==> src/rtl/div16bits_seq.sv <==
// Sequential unsigned restoring divider: one quotient bit per clock, start/done handshake,
// quotient/remainder plus an explicit divide-by-zero flag.
module div16bits_seq #(
   parameter int unsigned WIDTH = 16
) (
   input  logic             clk,
   input  logic             reset,
   input  logic             start,
   input  logic [WIDTH-1:0] sourceA,
   input  logic [WIDTH-1:0] sourceB,
   output logic             busy,
   output logic             done,
   output logic [WIDTH-1:0] quotient,
   output logic [WIDTH-1:0] remainder,
   output logic             div_by_zero
);

   localparam int unsigned CNT_W = $clog2(WIDTH);
   localparam logic [CNT_W-1:0] LAST_ITER = CNT_W'(WIDTH - 1);

   typedef enum logic [1:0] {
      S_IDLE,
      S_CALC,
      S_DONE
   } state_t;

   state_t           state_q, state_d;
   logic [WIDTH-1:0] dividend_q, dividend_d;
   logic [WIDTH-1:0] divisor_q, divisor_d;
   logic [WIDTH:0]   prem_q, prem_d;
   logic [WIDTH-1:0] qacc_q, qacc_d;
   logic [CNT_W-1:0] cnt_q, cnt_d;
   logic [WIDTH-1:0] quotient_q, quotient_d;
   logic [WIDTH-1:0] remainder_q, remainder_d;
   logic             dbz_q, dbz_d;
   logic             busy_q, busy_d;
   logic             done_q, done_d;
   logic [WIDTH:0]   p_c;
   logic [WIDTH:0]   trial_c;

   // State and datapath registers; reset abandons any iteration in flight.
   always_ff @(posedge clk) begin
      if (reset) begin
         state_q     <= S_IDLE;
         dividend_q  <= '0;
         divisor_q   <= '0;
         prem_q      <= '0;
         qacc_q      <= '0;
         cnt_q       <= '0;
         quotient_q  <= '0;
         remainder_q <= '0;
         dbz_q       <= 1'b0;
         busy_q      <= 1'b0;
         done_q      <= 1'b0;
      end else begin
         state_q     <= state_d;
         dividend_q  <= dividend_d;
         divisor_q   <= divisor_d;
         prem_q      <= prem_d;
         qacc_q      <= qacc_d;
         cnt_q       <= cnt_d;
         quotient_q  <= quotient_d;
         remainder_q <= remainder_d;
         dbz_q       <= dbz_d;
         busy_q      <= busy_d;
         done_q      <= done_d;
      end
   end

   // Next-state logic; busy/done are decoded from the next state so they register cleanly.
   always_comb begin
      state_d     = state_q;
      dividend_d  = dividend_q;
      divisor_d   = divisor_q;
      prem_d      = prem_q;
      qacc_d      = qacc_q;
      cnt_d       = cnt_q;
      quotient_d  = quotient_q;
      remainder_d = remainder_q;
      dbz_d       = dbz_q;
      busy_d      = 1'b0;
      done_d      = 1'b0;
      p_c         = '0;
      trial_c     = '0;

      case (state_q)
         S_IDLE: begin
            if (start) begin
               if (sourceB == '0) begin
                  quotient_d  = '1;
                  remainder_d = sourceA;
                  dbz_d       = 1'b1;
                  state_d     = S_DONE;
                  done_d      = 1'b1;
               end else begin
                  dividend_d = sourceA;
                  divisor_d  = sourceB;
                  prem_d     = '0;
                  qacc_d     = '0;
                  cnt_d      = '0;
                  dbz_d      = 1'b0;
                  state_d    = S_CALC;
                  busy_d     = 1'b1;
               end
            end
         end

         S_CALC: begin
            // Bring down the next dividend bit and try subtracting the divisor.
            p_c        = {prem_q[WIDTH-1:0], dividend_q[WIDTH-1]};
            trial_c    = p_c - {1'b0, divisor_q};
            dividend_d = {dividend_q[WIDTH-2:0], 1'b0};
            if (!trial_c[WIDTH]) begin
               prem_d = trial_c;
               qacc_d = {qacc_q[WIDTH-2:0], 1'b1};
            end else begin
               prem_d = p_c;
               qacc_d = {qacc_q[WIDTH-2:0], 1'b0};
            end
            cnt_d = cnt_q + CNT_W'(1);
            if (cnt_q == LAST_ITER) begin
               quotient_d  = qacc_d;
               remainder_d = prem_d[WIDTH-1:0];
               state_d     = S_DONE;
               done_d      = 1'b1;
            end else begin
               busy_d = 1'b1;
            end
         end

         S_DONE: begin
            state_d = S_IDLE;
         end

         default: begin
            state_d = S_IDLE;
         end
      endcase
   end

   assign busy        = busy_q;
   assign done        = done_q;
   assign quotient    = quotient_q;
   assign remainder   = remainder_q;
   assign div_by_zero = dbz_q;

endmodule

==> config.mk <==
export PLATFORM = ihp-sg13g2
export DESIGN_NAME = div16bits_seq
export DESIGN_NICKNAME = d
export VERILOG_FILES = /design/src/rtl/div16bits_seq.sv
export SDC_FILE = /design/constraint.sdc
export NUM_CORES = 1
export LEC_CHECK = 0
export BUFFER_PORTS_ARGS = -buffer_cell sg13g2_buf_4
export CAP_MARGIN = 20
export CORE_ASPECT_RATIO = 0.8
export CORE_MARGIN = 20
export CORE_UTILIZATION = 40
export CTS_CLUSTER_SIZE = 4
export DETAILED_ROUTE_END_ITERATION = 8
export SLEW_MARGIN = 10
export SYNTH_ARGS = -nofsm -noshare
export SYNTH_HDL_FRONTEND = slang
export SYNTH_SLANG_ARGS = --single-unit
==> constraint.sdc <==
create_clock -name clk -period 7 [get_ports clk]
set_clock_uncertainty 0.2 [all_clocks]
set_input_delay 1.4 -clock clk [delete_from_list [all_inputs] [get_ports clk]]
set_output_delay 1.4 -clock clk [all_outputs]
set_load 0.01 [all_outputs]
[Word-level counts from Yosys, hierarchy flattened]
Index checks and enable logic that the tools add are counted.
Storage, ports and cells
  memories kept: 0
  output and inout bits: 35
  input bits: 35
  RAM bits: 0
  bits in registers: 104
  ROM bits: 0
  bits in latches: 0
Operators by class
  multipliers: 0
  reduce and logical (&&, ||, !) cells: 8
  shifts and indexed selects: 0
  equal/unequal tests: 6
  bitwise gates (word level): 1
  add/sub/neg operators: 2
  div/mod/pow operators: 0
  magnitude comparators: 0
  multiplexer cells: 34
Operators with widths (number)
  16-bit 2-to-1 mux: 11
  16-bit one-hot mux with 2 select lines: 4
  15-bit 2-to-1 mux: 2
  15-bit one-hot mux with 2 select lines: 1
  17-bit by 16-bit subtractor with 17-bit output: 1
  16-bit zero test: 1
  4-bit 2-to-1 mux: 2
  2-bit inequality test (second input constant): 4
  4-bit one-hot mux with 2 select lines: 1
  1-bit 2-to-1 mux: 7
  2-bit 2-to-1 mux: 3
  3-bit AND reduction: 2
  4-bit by 1-bit adder with 4-bit output (second input constant): 1
  4-bit equality test (second input constant): 1
  1-bit one-hot mux with 2 select lines: 2
  2-bit one-hot mux with 2 select lines: 1
  2-bit AND reduction: 2
  4-bit AND reduction: 1
  2-bit by 1-bit equality test with 1-bit output (second input constant): 1
  2-bit zero test: 1
  2-bit nonzero test: 1
  1-bit NOT: 1

[Depth between registers and ports, before layout]
Gate-level depths: netlist of the first run.
  depth after elaboration: 4
  depth in mapped cells: 16
  mapped depth without buffers: 11

[Least setup slack after synthesis of the first run]
Ideal clock, no wire load.
  kind: input -> register
  start: in sourceB[2]
  end: reg remainder_q[12], in the netlist remainder[12]
  cell stages on the path: 10
  library setup time: 0.128 ns
  data required time: 6.672 ns
  path buffers: 3
  setup slack: 4.168 ns
  data arrival time: 2.504 ns
  path through: nor4_1 > nand4_1 > buf_1 > o21ai_1 > nand2b_1 > buf_1 > nor2_1 > nand2_1 > buf_1 > o21ai_1
Between the ends
  cells in the longest elaborated chain, start to end: 3
RTL lines
  start, declared: line 10  | input logic [WIDTH-1:0] sourceB,
  16-bit zero test: line 89  | if (sourceB == '0) begin
  2-bit inequality test (no source line)
  4-bit AND reduction (no source line)
  end signal, assigned: line 63  | remainder_q <= remainder_d;
  end, declared: line 34  | logic [WIDTH-1:0] remainder_q, remainder_d;
No other way between the ends.
A chain may end at the register's enable or synchronous reset.

[Worst setup path in the final report of the first run]
  start: in sourceB[15]
  end: reg remainder_q[2], in the netlist remainder[2]
Same word-level chain as after synthesis.

==> results of run 1 <==
==> final cells by class <==
cell class / instances / area share [%]
Timing Repair Buffer: 116 / 10.49
Multi-Input combinational cell: 499 / 36.82
Clock buffer: 17 / 5.856
Sequential cell: 104 / 39.81
Clock inverter: 8 / 0.3403
Inverter: 18 / 0.7798
Tie cell: 104 / 5.898
==> Yosys cell counts, drive strengths merged <==
cell type	number	area [µm²]
nand4	3	32.66
buf	51	422.8
nand2	93	675.0
xor2	4	58.06
o21ai	45	408.2
nor3	50	453.6
nor4	8	108.9
a22oi	12	130.2
nand3b	6	76.20
tiehi	1	7.258
and3	6	76.20
nand2b	18	163.3
inv	18	99.79
or3	3	38.10
xnor2	20	290.3
nor2	77	569.7
a221oi	8	116.1
and4	1	14.52
a21oi	60	549.8
or4	1	14.52
and2	12	108.9
nor2b	16	145.2
dfrbpq	104	5095
a21o	7	88.91
or2	5	47.17
nand3	28	254.0
mux2	16	292.1
==> routing by layer <==
| layer | vias up | part of all wire [%] |
|---|---|---|
| Metal5 | - | 0 |
| Metal4 | 0 | 2.8 |
| Metal3 | 108 | 48 |
| Metal2 | 2208 | 49 |
| Metal1 | 2645 | - |
==> through the flow <==
| step | util, % | power [mW] |
|---|---|---|
| 3_5_place_dp | 47.81 | 1.049 |
| 2_1_floorplan | - | 1.005 |
| 5_1_grt | 50.97 | 1.623 |
| 6_report | 50.97 | 1.565 |
| 4_1_cts | 50.97 | 1.574 |
| 3_3_place_gp | 47.81 | 1.043 |
==> worst max-delay path: stages <==
cell and delay [ps]:
buf_4 60, nor4_1 210, nand4_1 380, o21ai_1 210
nand2b_1 200, nor2_1 260, nand2_1 220, buf_1 190
o21ai_1 120
==> power by group through the flow <==
stage	registers (mW)	clock network, mW	logic, mW
after floorplan	0.847	0	0.158
after global placement	0.854	0	0.189
after detailed placement	0.855	0	0.194
after CTS	0.848	0.532	0.195
after global routing	0.849	0.556	0.217
final	0.848	0.521	0.196
==> final timing paths <==
path / to / slack (ps) / depth (start not counted)
worst max-delay path: remainder[2]$_SDFFE_PP0P_ / 3720 / 9
worst min-delay path: qacc_q[10]$_SDFFE_PP0P_ / 100 / 2
worst max register to register: remainder[7]$_SDFFE_PP0P_ / 4310 / 12
worst min register to register: qacc_q[10]$_SDFFE_PP0P_ / 100 / 2
==> state kept, by name (all words and copies together), names as in the netlist <==
signal,flops
dividend_q,16
divisor_q,16
prem_q,16
quotient,16
remainder,16
qacc_q,15
cnt_q,4
state_q,2
busy,1
div_by_zero,1
done,1
==> cell families after synthesis <==
| logic type | after synthesis |
|---|---|
| DFF | 104 |
| AOI/OAI and AO/OA | 132 |
| buffers and inverters | 69 |
| other | 1 |
| xor gates and xnor gates | 24 |
| muxes | 16 |
| and+or+nand+nor | 327 |
==> impl_metrics.json, run 1 <==
{
  "status": "complete, but fails checks",
  "failed_checks": "fanout limit",
  "antenna_cells": 0,
  "initial_core_util_pct": 41.17,
  "ios": 70,
  "die_area_mm2": 0.04038,
  "die_h_um": 183.8,
  "p_int_mw": 1.257,
  "drt_iter0_drc": 271,
  "crit_path_end_kind": "flip-flop",
  "die_w_um": 219.7,
  "pwr-share-clk_pct": 33.3,
  "grt_pass1_vias": 5078,
  "dr.pass1.iters": 4,
  "fill_cells": 1462,
  "fin_ws_ps": 3721,
  "ir_drop_mv": 1.237,
  "dr_wl_metal4_um": 572,
  "hp-class": "flip-flop to flip-flop",
  "grt_util_metal2_pct": 16.63,
  "grt_first_pass_wirelength_um": 32760,
  "syn_inst": 673,
  "fin_setup_tns_ps": 0,
  "final_area_mm2": 0.01280,
  "hpwl_um": 16960,
  "cts_buffers": 17,
  "combPwrFrac_pct": 12.5,
  "min-delay-start": "qacc_q[9]$_SDFFE_PP0P_",
  "setup_viol": 0,
  "synth_xor_area_share_pct": 3.370,
  "postRouteAntennaNets": 0,
  "clockBufferDepth": 2,
  "synth_comb_area_leader": "simple AND/OR/NAND/NOR gates",
  "avgSynthCellArea_um2": 15.36,
  "preCtsSetupSlack_ps": 3369,
  "cts_tree": "built",
  "top_usage_layer": "Metal2",
  "drv_fanout": 1,
  "wire_per_inst_um": 23.98,
  "start_kind": "input pin",
  "grt_util_metal3_pct": 11.93,
  "synth-compound-area-share_pct": 12.51,
  "crit_path_start": "sourceB[15]",
  "cts.htree.levels": 4,
  "globalplace.congestion": 0.5175,
  "postCtsHoldBufs": 0,
  "r2r-start": "dividend_q[15]$_SDFFE_PP0P_",
  "fmax_ghz": 0.3049,
  "clk_pin_slew_ps": 30,
  "viasPerCell": 5.729,
  "multiInputGateArea_mm2": 0.004712,
  "netSwitchingFraction_pct": 19.63,
  "drcViolationCount": 0,
  "stdcell_count": 866,
  "grt_overflow": 0,
  "finalCriticalPeriod_ps": 3279,
  "p_seq_share_pct": 54.2,
  "antenna_found_initial": 0,
  "grt_util_all_layers_pct": 7.035,
  "drive_gt1_share_pct": 10.97,
  "cts_sinks": 104,
  "yosys_warnings": 1,
  "yosysSeqAreaShare_pct": 49.29,
  "whs_ps": 102.4,
  "drv_slew": 0,
  "rsz0062_at_grt": "no",
  "worst-path-max-fanout": 8,
  "fin_nets": 895,
  "tightest_slew_ps": 370.9,
  "critPathKind": "input pin to flip-flop",
  "nWellTaps": 0,
  "maxSlewHeadroom_pct": 85.21,
  "netlist_area_mm2": 0.01034,
  "wl_um": 20770,
  "seqCellArea_mm2": 0.005095,
  "row_count": 37,
  "required_ps": 6970,
  "vias": 4961,
  "p_sw_mw": 0.3072,
  "ctsResizeCount": 0,
  "area_delta_synth_final_pct": 23.80,
  "cts_setup_buffers": 0,
  "min_period_over_period_pct": 46.85,
  "most-common-layout-cells": "104 x dfrbpq_1, 104 x tiehi, 93 x nand2_1",
  "metal4_usage_pct": 0.1105,
  "core_mm2": 0.02511,
  "crit_arrival_ps": 3250,
  "synth_cell_types": 36,
  "wl_metal3_um": 9918,
  "placed_cell_area_mm2": 0.01200,
  "grt_start_max_net_pins": 17,
  "clock_latency_ps": 300,
  "synth_mux_area_share_pct": 2.826,
  "max-cap-violations": 0,
  "clockRootBuffer": "buf_8",
  "portBuffers": 69,
  "hold_violations": 0,
  "wl_metal2_um": 10280,
  "dp.cells": 841,
  "power_density_mw_per_mm2": 122.3,
  "synthSimpleGateAreaFrac_pct": 26.87,
  "p_leak_nw": 836.4,
  "synth.ff_latch_count": 104
}
Power figures use the tool's default switching activity.
==> run 2, diff against run 1 <==
Clock period 7 ns to 3.2 ns, I/O delays scaled along.
==> run 2 against run 1 <==
  * The flow still finishes with violations (fanout limit)
  * Total power is 120% higher
  * Register-to-register slack worse by 3700 ps
  * Combinational power is 120% higher
  * Setup slack worse by 3100 ps
  * Sequential share of layout area is 0.11 points lower
  * Cell area is 0.27% higher
==> impl_metrics.json, run 2 (synthesis results as in run 1) <==
{
  "status": "complete, but fails checks",
  "failed_checks": "fanout limit",
  "vias": 4948,
  "critical-path-top-delay-family": "compound AO/OA/AOI/OAI gates",
  "setup_viol": 0,
  "grt_pass1_vias": 5212,
  "fin_setup_tns_ps": 0,
  "drive_gt1_share_pct": 11.26,
  "nWellTaps": 0,
  "drt_iter0_drc": 189,
  "p_leak_nw": 830.3,
  "viasPerCell": 5.687,
  "crit_arrival_ps": 2580,
  "final_area_mm2": 0.01283,
  "placed_cell_area_mm2": 0.01204,
  "worst-path-max-fanout": 8,
  "critPathKind": "flip-flop to flip-flop",
  "rsz0062_at_grt": "no",
  "postRouteAntennaNets": 0,
  "clockRootBuffer": "buf_8",
  "cts_tree": "built",
  "die_area_mm2": 0.04038,
  "min_period_over_period_pct": 81.49,
  "fill_cells": 1464,
  "antenna_cells": 0,
  "reg2reg_depth": 12,
  "ctsResizeCount": 0,
  "start_kind": "flip-flop",
  "netSwitchingFraction_pct": 19.43,
  "cts_sinks": 104,
  "antenna_found_initial": 0,
  "hp-class": "flip-flop to flip-flop",
  "max-cap-violations": 0,
  "drcViolationCount": 0,
  "most-common-layout-cells": "104 x dfrbpq_1, 104 x tiehi, 93 x nand2_1",
  "row_count": 37,
  "globalplace.congestion": 0.5157,
  "core_mm2": 0.02511,
  "area_delta_synth_final_pct": 24.14,
  "fmax_ghz": 0.3835,
  "power_density_mw_per_mm2": 266.2,
  "crit_chain": "nand2b_1 -> a221oi_1 -> or3_1 -> o21ai_1 -> a21oi_2 -> o21ai_1 -> mux2_2 -> or2_2 -> buf_2 -> nor4_2 -> xnor2_1 -> o21ai_1",
  "required_ps": 3170,
  "fin_util_pct": 51.11,
  "clockBufferDepth": 2,
  "combPwrFrac_pct": 12.5,
  "ios": 70,
  "hold_path_end": "qacc_q[8]$_SDFFE_PP0P_",
  "worstReg2RegEnd": "prem_q[7]$_SDFFE_PP0P_",
  "dr.pass1.iters": 4,
  "crit_path_end_kind": "flip-flop",
  "p_int_mw": 2.752,
  "grt_overflow": 0,
  "tightest_slew_ps": 370.2,
  "clk_pin_slew_ps": 30,
  "die_h_um": 183.8,
  "ir_drop_mv": 5.192,
  "max_stage_delay_ps": 320,
  "worst-path-buf-inv": 1,
  "clock_latency_ps": 300,
  "min-delay-start": "qacc_q[7]$_SDFFE_PP0P_",
  "r2r-start": "dividend_q[15]$_SDFFE_PP0P_",
  "reg2reg_slack_ps": 590,
  "cts_setup_buffers": 0,
  "fin_nets": 899,
  "die_w_um": 219.7,
  "path_common_cell": "o21ai_1",
  "finalCriticalPeriod_ps": 2608,
  "postCtsHoldBufs": 0,
  "initial_core_util_pct": 41.17,
  "cp_slowest_cell": "o21ai_1",
  "whs_ps": 108.3,
  "drv_slew": 0,
  "cts_buffers": 17,
  "portBuffers": 69,
  "p_seq_share_pct": 54.3,
  "drv_fanout": 1,
  "grt_util_all_layers_pct": 7.073,
  "wl_um": 20710,
  "hold_violations": 0,
  "cts.htree.levels": 4,
  "grt_first_pass_wirelength_um": 33360,
  "p_sw_mw": 0.6636,
  "maxSlewHeadroom_pct": 85.24,
  "pwr-share-clk_pct": 33.3,
  "grt_start_max_net_pins": 17,
  "hpwl_um": 16930,
  "wire_per_inst_um": 23.80,
  "hold_depth": 2
}
[run 2: cell type report]
cell class / instances / area, µm² / share of cell area, %
multi-input combinational: 499 / 4712 / 36.72
timing repair buffer: 120 / 1377 / 10.73
sequential: 104 / 5095 / 39.71
inverter: 18 / 99.79 / 0.7777
tie: 104 / 754.8 / 5.882
clock buffer: 17 / 749.3 / 5.840
clock inverter: 8 / 43.55 / 0.3394
[run 2: worst max path at each step]
stage,start,to,slack (ps),cells past startpoint
final,dividend_q[15]$_SDFFE_PP0P_,prem_q[7]$_SDFFE_PP0P_,590,12
after global routing,dividend_q[15]$_SDFFE_PP0P_,prem_q[6]$_SDFFE_PP0P_,390,12
after CTS,dividend_q[15]$_SDFFE_PP0P_,remainder[7]$_SDFFE_PP0P_,620,12
after detailed placement,sourceB[15],remainder[3]$_SDFFE_PP0P_,470,9
after global placement,sourceB[15],remainder[7]$_SDFFE_PP0P_,550,9
after floorplan,dividend_q[15]$_SDFFE_PP0P_,remainder[11]$_SDFFE_PP0P_,990,15
[run 2: tightest hold or removal path, stage by stage (launching register included)]
cell and delay (ps):
dfrbpq_1 190, nand2_1 40, a21oi_1 50
[run 2: through the flow]
stage / std cells / setup slack, ps / total power, mW
2_1_floorplan: 776 / 985.5 / 2.199
3_5_place_dp: 845 / 467.5 / 2.296
3_3_place_gp: 845 / 550.0 / 2.284
4_1_cts: 870 / 621.2 / 3.436
6_report: 870 / 592.3 / 3.416
5_1_grt: 870 / 392.7 / 3.548
[run 2: layer usage]
| layer | track usage, % | up-vias | routed length (µm) |
|---|---|---|---|
| Metal1 | - | 2652 | - |
| Metal5 | 0 | - | 5 |
| Metal2 | 16.65 | 2215 | 10350 |
| Metal3 | 12.13 | 79 | 9978 |
| Metal4 | 0 | 2 | 378 |
[run 2: power groups by stage]
stage | sequential, mW | combinational, mW | clock, mW
6_report | 1.85 | 0.426 | 1.14
5_1_grt | 1.86 | 0.477 | 1.21
4_1_cts | 1.86 | 0.426 | 1.15
3_5_place_dp | 1.87 | 0.424 | 0
3_3_place_gp | 1.87 | 0.415 | 0
2_1_floorplan | 1.85 | 0.345 | 0
